`src/rtl/pipe_control.sv`:
```
// Hazard and run-state controller for the five-stage Y86-64 pipeline.
// Drives stage stall/bubble controls, sequences IDLE/RUN/DRAIN/DONE and keeps saturating counters.
module pipe_control #(
  parameter int unsigned CNT_W = 32
) (
  input  logic             clk,
  input  logic             rst_n,
  input  logic             start,
  input  logic [3:0]       D_icode,
  input  logic [3:0]       E_icode,
  input  logic [3:0]       M_icode,
  input  logic [3:0]       W_icode,
  input  logic [3:0]       d_srcA,
  input  logic [3:0]       d_srcB,
  input  logic [3:0]       E_dstM,
  input  logic             e_Cnd,
  input  logic [3:0]       m_stat,
  input  logic [3:0]       W_stat,
  output logic             F_stall,
  output logic             D_stall,
  output logic             D_bubble,
  output logic             E_bubble,
  output logic             M_bubble,
  output logic             W_stall,
  output logic [1:0]       state,
  output logic             halted,
  output logic             err,
  output logic [CNT_W-1:0] cycle_cnt,
  output logic [CNT_W-1:0] retired_cnt,
  output logic [CNT_W-1:0] stall_cnt,
  output logic [CNT_W-1:0] bubble_cnt
);

  typedef enum logic [1:0] {
    IDLE  = 2'b00,
    RUN   = 2'b01,
    DRAIN = 2'b10,
    DONE  = 2'b11
  } state_e;

  localparam logic [3:0] S_AOK    = 4'b1000;
  localparam logic [3:0] S_HLT    = 4'b0100;
  localparam logic [3:0] S_ADR    = 4'b0010;
  localparam logic [3:0] S_INS    = 4'b0001;
  localparam logic [3:0] I_NOP    = 4'h1;
  localparam logic [3:0] I_MRMOVQ = 4'h5;
  localparam logic [3:0] I_JXX    = 4'h7;
  localparam logic [3:0] I_RET    = 4'h9;
  localparam logic [3:0] I_POPQ   = 4'hB;
  localparam logic [3:0] R_NONE   = 4'hF;

  state_e           state_q, state_d;
  logic             halted_q, halted_d;
  logic             err_q, err_d;
  logic [CNT_W-1:0] cyc_q, cyc_d, ret_q, ret_d, stl_q, stl_d, bub_q, bub_d;

  logic lu, rt, mp, exc_m, exc_w, active, in_run;

  function automatic logic is_exc(input logic [3:0] s);
    return (s == S_HLT) || (s == S_ADR) || (s == S_INS);
  endfunction

  function automatic logic [CNT_W-1:0] sat_inc(input logic [CNT_W-1:0] v, input logic en);
    return (en && (v != '1)) ? v + CNT_W'(1) : v;
  endfunction

  always_comb begin
    lu     = ((E_icode == I_MRMOVQ) || (E_icode == I_POPQ)) && (E_dstM != R_NONE) &&
             ((E_dstM == d_srcA) || (E_dstM == d_srcB));
    rt     = (D_icode == I_RET) || (E_icode == I_RET) || (M_icode == I_RET);
    mp     = (E_icode == I_JXX) && !e_Cnd;
    exc_m  = is_exc(m_stat);
    exc_w  = is_exc(W_stat);
    active = (state_q == RUN) || (state_q == DRAIN);
    in_run = (state_q == RUN);
  end

  always_comb begin
    F_stall  = 1'b0;
    D_stall  = 1'b0;
    D_bubble = 1'b0;
    E_bubble = 1'b0;
    M_bubble = 1'b0;
    W_stall  = 1'b0;
    case (state_q)
      IDLE: begin
        F_stall  = 1'b1;
        D_bubble = 1'b1;
        E_bubble = 1'b1;
        M_bubble = 1'b1;
      end
      RUN, DRAIN: begin
        F_stall  = lu | rt;
        D_bubble = mp | (rt & ~lu);
        // A bubble into D overrides any hold of D
        D_stall  = lu & ~(mp | (rt & ~lu));
        E_bubble = mp | lu;
        M_bubble = (state_q == DRAIN) | exc_m | exc_w;
        W_stall  = exc_w;
      end
      DONE: begin
        F_stall = 1'b1;
        D_stall = 1'b1;
        W_stall = 1'b1;
      end
    endcase
  end

  always_comb begin
    state_d  = state_q;
    halted_d = halted_q;
    err_d    = err_q;
    case (state_q)
      IDLE:  if (start) state_d = RUN;
      RUN, DRAIN: begin
        if (exc_w) begin
          state_d  = DONE;
          halted_d = (W_stat == S_HLT);
          err_d    = (W_stat == S_ADR) || (W_stat == S_INS);
        end else if (in_run && exc_m) begin
          state_d = DRAIN;
        end
      end
      DONE:  state_d = DONE;
    endcase
    cyc_d = sat_inc(cyc_q, active);
    ret_d = sat_inc(ret_q, active && (W_stat == S_AOK) && (W_icode != I_NOP));
    stl_d = sat_inc(stl_q, in_run && F_stall);
    bub_d = sat_inc(bub_q, in_run && (D_bubble || E_bubble));
  end

  always_ff @(posedge clk or negedge rst_n) begin
    if (!rst_n) begin
      state_q  <= IDLE;
      halted_q <= 1'b0;
      err_q    <= 1'b0;
      cyc_q    <= '0;
      ret_q    <= '0;
      stl_q    <= '0;
      bub_q    <= '0;
    end else begin
      state_q  <= state_d;
      halted_q <= halted_d;
      err_q    <= err_d;
      cyc_q    <= cyc_d;
      ret_q    <= ret_d;
      stl_q    <= stl_d;
      bub_q    <= bub_d;
    end
  end

  assign state       = state_q;
  assign halted      = halted_q;
  assign err         = err_q;
  assign cycle_cnt   = cyc_q;
  assign retired_cnt = ret_q;
  assign stall_cnt   = stl_q;
  assign bubble_cnt  = bub_q;

endmodule
```
`config.mk`:
```
export PLATFORM = ihp-sg13g2
export DESIGN_NAME = pipe_control
export DESIGN_NICKNAME = d
export VERILOG_FILES = /design/src/rtl/pipe_control.sv
export SDC_FILE = /design/constraint.sdc
export NUM_CORES = 1
export LEC_CHECK = 0
export BUFFER_PORTS_ARGS = -buffer_cell sg13g2_buf_2
export CORE_AREA = 24 24 177 180
export CTS_CLUSTER_SIZE = 8
export DETAILED_ROUTE_END_ITERATION = 16
export DIE_AREA = 0 0 201 204
export PLACE_DENSITY = 0.79
export SETUP_SLACK_MARGIN = 0.4
export SKIP_LAST_GASP = 1
export SYNTH_ARGS = -nofsm -noshare
export SYNTH_HDL_FRONTEND = slang
export SYNTH_SLANG_ARGS = --single-unit
```
`constraint.sdc`:
```
create_clock -name clk -period 4.25 [get_ports clk]
set_input_delay 0.425 -clock clk [delete_from_list [all_inputs] [get_ports clk]]
set_output_delay 0.425 -clock clk [all_outputs]
set_load 0.03 [all_outputs]
```
==> results of run 1 <==
worst max-delay path, cell delays in order:
cell      delay (ns)
buf_2           0.07
xnor2_1         0.10
nand4_1         0.13
a221oi_1        0.42
nor2b_1         0.29
buf_1           0.19
nand2_1         0.07
buf_2           0.13
per-layer routing:
layer | vias up | global-route usage [%]
Metal3 | 119 | 13.31
Metal4 | 2 | 0
Metal2 | 2556 | 21.49
Metal5 | - | 0
Metal1 | 2812 | -
worst min-delay path by stage:
stage	start	to	slack, ns	cells past startpoint
after floorplan	bubble_cnt[6]$_DFFE_PN0P_	bubble_cnt[6]$_DFFE_PN0P_	0.35	1
after global routing	rst_n	cycle_cnt[12]$_DFFE_PN0P_	0.28	1
after global placement	bubble_cnt[6]$_DFFE_PN0P_	bubble_cnt[6]$_DFFE_PN0P_	0.27	1
after CTS	rst_n	cycle_cnt[12]$_DFFE_PN0P_	0.28	1
final	stall_cnt[12]$_DFFE_PN0P_	stall_cnt[12]$_DFFE_PN0P_	0.29	1
after detailed placement	retired_cnt[3]$_DFFE_PN0P_	retired_cnt[3]$_DFFE_PN0P_	0.28	1
cell usage after synthesis:
master    instances  area share [%]
and4_1           21             2.6
nor3_2            1            0.14
dfrbpq_1        132              54
or3_1             1            0.11
nor2b_1           6            0.46
xnor2_1          70             8.5
nor3_1           28             2.1
nor2b_2           1            0.11
a22oi_1           1           0.091
buf_8             1            0.20
inv_1            20            0.91
nor2_1           34             2.1
nor4_2            2            0.37
nand4_1          38             3.5
buf_1            18             1.1
a21o_1            6            0.64
xor2_1           61             7.4
or4_1             3            0.37
a21oi_1          13            0.99
nand3b_1          4            0.43
nand2_1          53             3.2
or2_1             4            0.30
o21ai_1          12            0.91
mux2_1            2            0.30
nand3_1          42             3.2
and2_1           15             1.1
nor4_1           21             1.9
buf_2             6            0.46
and3_1           16             1.7
nand2b_1          5            0.38
a221oi_1          1            0.12
layout make-up:
cell class	count	area (um^2)
multi-input combinational	461	5135
clock buffer	49	1504
timing repair buffer	214	1874
sequential	132	6467
fill	1093	7969
inverter	20	108.9
clock inverter	4	21.77
metrics by stage:
step,power [W],hold WS [ns]
6_report,0.003468,0.2859
5_1_grt,0.003565,0.2772
4_1_cts,0.003488,0.2813
3_5_place_dp,0.001911,0.2817
3_3_place_gp,0.001905,0.2740
2_1_floorplan,0.001827,0.3541
sequential cells by signal, summed over array words and instances, names as in the netlist:
signal       flops
bubble_cnt      32
cycle_cnt       32
retired_cnt     32
stall_cnt       32
state            2
err              1
halted           1
power by group:
group          switching, W  internal, W
Sequential        0.0000309      0.00172
Combinational     0.0000941    0.0000554
Clock              0.000454      0.00112
Total              0.000579      0.00289
cells by family (layout without fill, tap and decap cells):
group	after synthesis	count (layout)	synth area share, %
AND/OR/NAND/NOR	295	295	24.07
multiplexers	2	2	0.3045
buffers and inverters	45	287	2.664
XOR/XNOR	131	131	15.95
flip-flops	132	132	54.26
AO/OA/AOI/OAI	33	33	2.755
==> results.py, run 1 <==
metrics = {
    "outcome": {
        "outcome": "finished, violations left",
        "violations": "max-fanout violations",
    },
    "sta": {
        "maxSlewViolCount": 0,
        "fmax_mhz": 443.8,
        "setup_viol": 0,
        "worstMarginPinSlew_ns": 0.4513,
        "setup_slack_ns": 1.997,
        "period_share_pct": 53.02,
        "finalCriticalPeriod_ns": 2.253,
        "clock_skew_ns": 0.007912,
        "drv_fanout": 1,
        "slew_headroom_pct": 82.00,
        "rsz0062_at_grt": "no",
        "hold_viol": 0,
        "fin_tns_setup_ns": 0,
    },
    "clock_network": {
        "numCtsBuffers": 49,
        "cts.sinks": 132,
        "cts_setup_buffers": 0,
        "insertion_delay_ns": 0.37,
        "max-clock-path-buffers": 3,
        "hold_buffers": 0,
        "cts_root_buffer": "buf_8",
        "cts_tree": "built",
        "cts-htree-levels": 5,
        "post_cts_resize_count": 0,
        "clkTransAtPathRegs_ns": 0.02,
    },
    "routing": {
        "drc": 0,
        "ant_nets": 0,
        "routed-via-count": 5489,
        "wl_per_cell_um": 29.49,
        "first_iter_violations": 344,
        "top_layer_used": "Metal5",
        "viasPerCell": 6.238,
        "wl_metal3_um": 11580,
        "routed_wl_um": 25950,
        "wl_metal4_um": 392,
        "drt-metal2-wl_um": 13960,
        "drt-pass1-iter-count": 4,
    },
    "global_routing": {
        "antenna_found_initial": 0,
        "first_global_vias": 5639,
        "grt_pass1_wl_um": 40050,
        "grt_max_degree": 17,
        "gr-total-overflow": 0,
        "grt_util_all_layers_pct": 8.502,
    },
    "floorplan": {
        "rows": 40,
        "die_h_um": 204,
        "core_um2": 23080,
        "start_util_pct": 51.64,
        "ioPinCount": 178,
        "die_area_um2": 41000,
        "tap_cells": 0,
        "dieWidth_um": 201,
    },
    "logic_synthesis": {
        "synth_area_um2": 11920,
        "syn-instance-count": 638,
        "synth.distinct_cells": 31,
        "ys_seq_elements": 132,
        "syn-num-nets": 678,
        "yosysWarnings": 1,
        "avgSynthCellArea_um2": 18.68,
        "ys_seq_area_share_pct": 54.26,
    },
    "layout": {
        "diodes": 0,
        "syn_to_final_growth_pct": 26.78,
        "final_common_cell": "buf_2",
        "drive_gt1_share_pct": 26.14,
        "final_cells": 880,
        "nets": 918,
        "postLayoutCoreUtil_pct": 65.47,
        "mostFrequentLayoutCells": "buf_2, dfrbpq_1, xnor2_1, xor2_1, nand2_1",
        "finalInstanceArea_um2": 15110,
    },
    "worst_setup_path": {
        "crit_arrival_ns": 1.83,
        "crit_start": "E_dstM[3]",
        "worstSetupPathType": "primary input to output pin",
        "start_kind": "primary input",
        "cp-endpoint": "F_stall",
        "rr_endpoint": "retired_cnt[29]$_DFFE_PN0P_",
        "cp_max_fo": 8,
        "worstSetupEndpointType": "output pin",
        "critPathRequiredTime_ns": 3.83,
        "r2r_start": "retired_cnt[1]$_DFFE_PN0P_",
        "reg2reg_depth": 6,
        "ff2ff_setup_slack_ns": 2.45,
    },
    "place": {
        "dp.cells": 827,
        "port_buffers": 177,
        "dp_slack_ns": 1.973,
        "routabilityCongestion": 0.6097,
        "placed_area_um2": 13580,
        "dp_hpwl_um": 19960,
    },
    "power_and_ir_drop": {
        "static-leakage-power_nw": 607.9,
        "peakVddDrop_mv": 5.667,
        "powerDensity_nw_per_um2": 229.5,
    },
    "flow_run": {
        "cap_viol_max_count": 0,
    },
    "hold_path": {
        "hold_path.class": "register to register",
    },
}
(Power assumes the default switching activity.)
==> run 2, diff against run 1 <==
--- a/config.mk
+++ b/config.mk
@@ -5,11 +5,12 @@
 export SDC_FILE = /design/constraint.sdc
 export NUM_CORES = 1
 export LEC_CHECK = 0
+export ABC_AREA = 1
 export BUFFER_PORTS_ARGS = -buffer_cell sg13g2_buf_2
-export CORE_AREA = 24 24 177 180
+export CORE_AREA = 24 24 183 186
 export CTS_CLUSTER_SIZE = 8
 export DETAILED_ROUTE_END_ITERATION = 16
-export DIE_AREA = 0 0 201 204
+export DIE_AREA = 0 0 207 210
 export PLACE_DENSITY = 0.79
 export SETUP_SLACK_MARGIN = 0.4
 export SKIP_LAST_GASP = 1
==> constraint.sdc (replaced) <==
create_clock -name clk -period 2.1 [get_ports clk]
set_input_delay 0.21 -clock clk [delete_from_list [all_inputs] [get_ports clk]]
set_output_delay 0.21 -clock clk [all_outputs]
set_load 0.03 [all_outputs]
==> run 2 against run 1 <==
Net effect: the run ends with max-fanout violations, negative setup slack unresolved; area after synthesis increased by 8.8%; clock-buffer cell count increased by 1; flip-flop and latch count unchanged; sequential share of layout area decreased by 12 points; first-iteration DRC count increased by 150%; register-to-register slack got worse by 3.2 ns; die area increased by 6.0%; cell area increased by 38%.
==> results.py, run 2 <==
metrics = {
    "routing": {
        "ant_nets": 0,
        "routed-via-count": 9147,
        "viasPerCell": 5.990,
        "first_iter_violations": 846,
        "top_layer_used": "Metal5",
        "drt-pass1-iter-count": 5,
        "wl_per_cell_um": 30.74,
        "drc": 0,
        "drt-metal2-wl_um": 23310,
        "wl_metal3_um": 16730,
        "routed_wl_um": 46950,
        "wl_metal4_um": 6881,
    },
    "worst_setup_path": {
        "critPathRequiredTime_ns": 2.32,
        "cp_slowest_cell": "dfrbpq_2",
        "worstSetupPathType": "register to register",
        "crit_start": "stall_cnt[0]$_DFFE_PN0P_",
        "worstSetupEndpointType": "register",
        "crit_top_cell": "buf_1",
        "cp_max_fo": 2,
        "r2r_start": "stall_cnt[0]$_DFFE_PN0P_",
        "start_kind": "register",
        "crit_arrival_ns": 3.05,
        "max_stage_delay_ns": 0.19,
    },
    "logic_synthesis": {
        "ys.flop_type": "dfrbpq_1",
        "synth.distinct_cells": 27,
        "synth_area_um2": 12960,
        "synth_area_leaders": "dfrbpq_1, nand2_1, xnor2_1, nor2_1, nand3_1",
        "synth.area.mux_share_pct": 0,
        "synthSimpleGateAreaFrac_pct": 27.35,
        "ys_seq_area_share_pct": 49.88,
        "avgSynthCellArea_um2": 15.85,
        "ys_seq_elements": 132,
        "synth_compound_area_share_pct": 3.807,
        "synth_most_common_cell": "nand2_1",
        "yosysWarnings": 1,
        "syn-num-nets": 858,
        "synth_comb_area_leader": "simple AND/OR/NAND/NOR gates",
        "synth_area_leader_cell": "dfrbpq_1",
        "synth_top_cell_area_share_pct": 49.88,
        "synthXorXnorAreaFrac_pct": 11.98,
        "syn-instance-count": 818,
        "netlist_top_cells_count": "nand2_1, dfrbpq_1, nor2_1, inv_1, xnor2_1",
    },
    "sta": {
        "setup_viol": 127,
        "holdWs_ns": 0.1192,
        "period_share_pct": 134.9,
        "fmax_mhz": 353.0,
        "drv_fanout": 1,
        "setup_slack_ns": -0.7327,
        "clock_skew_ns": 0.02294,
        "worstMarginPinSlew_ns": 0.3627,
        "finalCriticalPeriod_ns": 2.833,
        "slew_headroom_pct": 85.54,
        "hold_viol": 0,
        "maxSlewViolCount": 0,
        "rsz0062_at_grt": "yes",
    },
    "clock_network": {
        "insertion_delay_ns": 0.39,
        "cts.sinks": 132,
        "cts_root_buffer": "buf_8",
        "cts-htree-levels": 5,
        "hold_buffers": 0,
        "cts_tree": "built",
        "clkTransAtPathRegs_ns": 0.03,
        "max-clock-path-buffers": 3,
        "numCtsBuffers": 49,
    },
    "floorplan": {
        "start_util_pct": 51.40,
        "core_um2": 25220,
        "dieWidth_um": 207,
        "die_h_um": 210,
        "die_area_um2": 43470,
        "tap_cells": 0,
        "rows": 42,
        "ioPinCount": 178,
    },
    "power_and_ir_drop": {
        "p_seq_share_pct": 49.1,
        "intPower_w": 0.005627,
        "static-leakage-power_nw": 485.3,
        "power_switching_w": 0.001133,
        "power_frac_clock_pct": 49.4,
        "pwr-share-comb_pct": 1.5,
        "swShare_pct": 16.75,
        "powerDensity_nw_per_um2": 324.6,
        "peakVddDrop_mv": 4.509,
    },
    "place": {
        "port_buffers": 177,
        "routabilityCongestion": 0.5469,
        "dp.cells": 1124,
        "dp_hpwl_um": 22410,
    },
    "global_routing": {
        "antenna_found_initial": 0,
        "grt_pass1_wl_um": 61440,
        "grt_max_degree": 17,
        "grt_util_all_layers_pct": 12.45,
        "gr-total-overflow": 0,
        "first_global_vias": 8237,
    },
    "outcome": {
        "outcome": "finished, violations left",
        "violations": "max-fanout violations, negative setup slack",
    },
    "layout": {
        "final_cells": 1527,
        "mostFrequentLayoutCells": "buf_1, buf_2, dfrbpq_1, nand2_2, inv_1",
        "final_common_cell": "buf_1",
        "diodes": 0,
        "multiInputGateArea_um2": 6209,
        "drive_gt1_share_pct": 36.74,
        "syn_to_final_growth_pct": 60.64,
        "fillCellCount": 802,
        "seq_area_um2": 6490,
        "nets": 1564,
    },
    "flow_run": {
        "cap_viol_max_count": 0,
    },
    "hold_path": {
        "hp-start": "start",
        "hold_path.class": "primary input to register",
    },
}
==> run 2: cell count changes in the layout (fill, tap and decap cells not counted), sizes merged, moves of 19 or more <==
cell and change:
nand2 +130, nor2 +57, inv +64, nor4 -19, nand4 -25, xor2 -30, o21ai +26, and4 -21
buf +467, nand3 +26
==> run 2: metal layers <==
metal   global-route usage, %  up-vias
Metal1                      -     4117
Metal2                  32.83     4245
Metal3                  16.19      775
Metal4                  2.766       10
Metal5                      0        -
==> run 2: area by class of cell <==
class / instances / share of cell area, %
sequential: 132 / 31.16
multi-input combinational: 577 / 29.81
timing repair buffer: 680 / 29.40
clock buffer: 50 / 7.257
inverter: 84 / 2.265
clock inverter: 4 / 0.1045
==> run 2: worst max-delay path: cells and delay by family (launching register included) <==
family	cells	cell delay (ns)
buffers and inverters	25	1.86
and+or+nand+nor	6	0.44
DFF	1	0.19
xor gates and xnor gates	1	0.18
==> run 2: power by group through the flow <==
| stage | clock network, W | logic (W) | registers (W) |
|---|---|---|---|
| floorplan | 0 | 0.0000185 | 0.00335 |
| global placement | 0 | 0.0000907 | 0.00335 |
| detailed placement | 0 | 0.0000928 | 0.00335 |
| CTS | 0.00321 | 0.0000933 | 0.00332 |
| global route | 0.00345 | 0.000107 | 0.00332 |
| finish | 0.00334 | 0.0000989 | 0.00332 |
==> run 2: metrics by stage <==
| step | cell area, um^2 | setup TNS [ns] | total power (W) | worst slack [ns] | util [%] |
|---|---|---|---|---|---|
| 6_report | 20830 | -52.65 | 0.006760 | -0.7327 | 82.56 |
| 5_1_grt | 20830 | -72.26 | 0.006878 | -0.8703 | 82.56 |
| 4_1_cts | 19980 | -12.15 | 0.006627 | -0.2204 | 79.22 |
| 3_5_place_dp | 15880 | -12.75 | 0.003441 | -0.2290 | 62.96 |
| 3_3_place_gp | 15880 | -4.867 | 0.003439 | -0.1029 | 62.96 |
| 2_1_floorplan | 13400 | -22.48 | 0.003369 | -0.3072 | - |
==> run 2: final timing paths <==
check,endpoint,slack [ns],cells after the start
min reg2reg,cycle_cnt[18]$_DFFE_PN0P_,0.30,2
min,state[0]$_DFFE_PN0P_,0.12,3
max in group asynchronous,retired_cnt[16]$_DFFE_PN0P_,1.23,4
min in group asynchronous,retired_cnt[21]$_DFFE_PN0P_,0.26,2
max,stall_cnt[6]$_DFFE_PN0P_,-0.73,32
max reg2reg,stall_cnt[6]$_DFFE_PN0P_,-0.73,32
==> run 2: repair_timing <==
item / CTS / global route
pin swaps: 31 / 44
setup buffers: 295 / 54
resized for setup: 77 / 112
hold endpoints to repair: 0 / 0
endpoints found under the setup margin: 129 / 129
==> run 2: logic make-up (layout without fill, tap and decap cells) <==
family / Yosys count / after routing
flip-flops: 132 / 132
XOR/XNOR: 107 / 107
AO/OA/AOI/OAI: 53 / 53
buffers and inverters: 109 / 818
AND/OR/NAND/NOR: 417 / 417
==> run 3, diff against run 2 <==
--- a/config.mk
+++ b/config.mk
@@ -12,6 +12,8 @@
 export DETAILED_ROUTE_END_ITERATION = 16
 export DIE_AREA = 0 0 207 210
 export PLACE_DENSITY = 0.79
+export RECOVER_POWER = 50
+export REMOVE_ABC_BUFFERS = 1
 export SETUP_SLACK_MARGIN = 0.4
 export SKIP_LAST_GASP = 1
 export SYNTH_ARGS = -nofsm -noshare
==> run 3 against run 2 <==
Net effect: the flow still finishes with violations (max-fanout violations, negative setup slack); via count decreased by 6.9%; combinational power decreased by 3.9%; register-to-register slack improved by 0.22 ns; critical path depth decreased by 2; clock-buffer cell count decreased by 1; setup slack improved by 0.22 ns; first-iteration DRC count decreased by 12%; wire length decreased by 13%; flip-flop and latch count unchanged.
==> results.py, run 3 (synthesis results as in run 2) <==
metrics = {
    "clock_network": {
        "clkTransAtPathRegs_ns": 0.03,
        "cts_tree": "built",
        "cts_root_buffer": "buf_8",
        "insertion_delay_ns": 0.37,
        "cts-htree-levels": 5,
        "cts.sinks": 132,
        "max-clock-path-buffers": 3,
        "numCtsBuffers": 49,
    },
    "power_and_ir_drop": {
        "static-leakage-power_nw": 502.5,
        "finalPower_w": 0.006657,
        "peakVddDrop_mv": 8.527,
        "powerDensity_nw_per_um2": 324.5,
    },
    "layout": {
        "diodes": 0,
        "mostFrequentLayoutCells": "buf_1, buf_2, dfrbpq_1, nand2_2, inv_1",
        "drive_gt1_share_pct": 36.01,
        "syn_to_final_growth_pct": 58.24,
        "nets": 1496,
        "final_common_cell": "buf_1",
        "final_cells": 1458,
        "postLayoutCoreUtil_pct": 81.33,
    },
    "worst_setup_path": {
        "worstSetupEndpointType": "register",
        "r2r_start": "cycle_cnt[2]$_DFFE_PN0P_",
        "start_kind": "register",
        "crit_start": "cycle_cnt[2]$_DFFE_PN0P_",
        "cp_max_fo": 2,
        "crit_arrival_ns": 2.86,
        "crit_top_cell": "buf_1",
        "cp_slowest_cell": "dfrbpq_1",
        "max_stage_delay_ns": 0.20,
        "critPathRequiredTime_ns": 2.35,
        "worstSetupPathType": "register to register",
    },
    "routing": {
        "wl_per_cell_um": 28.09,
        "drc": 0,
        "drt-pass1-iter-count": 5,
        "routed-via-count": 8515,
        "first_iter_violations": 743,
        "routed_wl_um": 40960,
        "ant_nets": 0,
        "viasPerCell": 5.840,
    },
    "sta": {
        "hold_viol": 0,
        "finalCriticalPeriod_ns": 2.608,
        "slew_headroom_pct": 86.59,
        "maxSlewViolCount": 0,
        "period_share_pct": 124.2,
        "clock_skew_ns": 0.009680,
        "rsz0062_at_grt": "yes",
        "drv_fanout": 1,
        "setup_slack_ns": -0.5083,
        "worstMarginPinSlew_ns": 0.3361,
        "fmax_mhz": 383.4,
        "setup_viol": 128,
    },
    "place": {
        "dp_hpwl_um": 21770,
        "routabilityCongestion": 0.5116,
        "dp.cells": 1123,
        "port_buffers": 177,
        "dp_slack_ns": -0.3405,
    },
    "floorplan": {
        "tap_cells": 0,
        "ioPinCount": 178,
        "die_h_um": 210,
        "rows": 42,
        "dieWidth_um": 207,
        "start_util_pct": 51.40,
        "core_um2": 25220,
        "die_area_um2": 43470,
    },
    "global_routing": {
        "grt_max_degree": 17,
        "gr-total-overflow": 0,
        "first_global_vias": 7606,
        "grt_util_all_layers_pct": 10.83,
        "antenna_found_initial": 0,
        "grt_pass1_wl_um": 54240,
    },
    "hold_path": {
        "hold_path.class": "primary input to register",
        "hp-start": "start",
    },
    "outcome": {
        "outcome": "finished, violations left",
        "violations": "max-fanout violations, negative setup slack",
    },
    "flow_run": {
        "cap_viol_max_count": 0,
    },
}
## run 3: cell types whose count changed in the layout (fill, tap and decap cells not counted), moves of 2 or more
cell | previous run | this run
buf_4 | 3 | 5
buf_2 | 249 | 217
nor2_2 | 47 | 44
nor2_1 | 44 | 47
buf_1 | 392 | 344
dfrbpq_1 | 119 | 125
nand2_2 | 118 | 112
nand2_1 | 65 | 71
buf_8 | 65 | 68
dfrbpq_2 | 13 | 7
buf_16 | 21 | 27
## run 3: worst max-delay path: cells and delay by family (launching register included)
kind,cells,cell delay [ns]
buf+inv,23,1.72
simple gates,6,0.51
xor+xnor,1,0.09
flops,1,0.20
## run 3: where the power goes
| part | total, W | switching (W) | internal [W] |
|---|---|---|---|
| logic | 0.0000950 | 0.0000596 | 0.0000352 |
| clock network | 0.00324 | 0.000979 | 0.00226 |
| registers | 0.00332 | 0 | 0.00332 |
| total | 0.00666 | 0.00104 | 0.00562 |
## run 3: what timing repair did
item,4_1_cts,5_1_grt
setup endpoints to repair,128,129
hold buffers,0,0
gates resized for setup,156,116
pin swaps,26,50
setup buffers,229,53
## run 3: per-stage QoR
stage / hold slack (ns) / setup TNS, ns / cell area, um^2
final: 0.1283 / -44.08 / 20510
after global routing: 0.1168 / -65.05 / 20510
after CTS: 0.1152 / -10.59 / 19630
after detailed placement: 0.2806 / -17.14 / 15500
after global placement: 0.2769 / -10.02 / 15500
after floorplan: 0.3070 / -93.51 / 12520
## run 3: final timing paths
kind                                              to  slack, ns  depth (start not counted)
max                         cycle_cnt[6]$_DFFE_PN0P_      -0.51                         30
min                             state[0]$_DFFE_PN0P_       0.13                          3
max reg2reg                 cycle_cnt[6]$_DFFE_PN0P_      -0.51                         30
min reg2reg                 cycle_cnt[7]$_DFFE_PN0P_       0.30                          2
max in group asynchronous  cycle_cnt[29]$_DFFE_PN0P_       1.04                          4
min in group asynchronous  bubble_cnt[9]$_DFFE_PN0P_       0.31                          1
## run 3: area by class of cell
class                      instances  area [um^2]
timing repair buffer             612         5862
fill                             839         4710
clock buffer                      49         1504
clock inverter                     4        21.77
multi-input combinational        577         6178
sequential                       132         6479
inverter                          84        468.1
## run 3: layer usage
metal	routed length, um	global-route usage, %	up-vias
Metal1	-	-	3995
Metal2	22130	30.18	3910
Metal3	14220	13.97	600
Metal4	4570	0.9053	10
Metal5	36	0	-
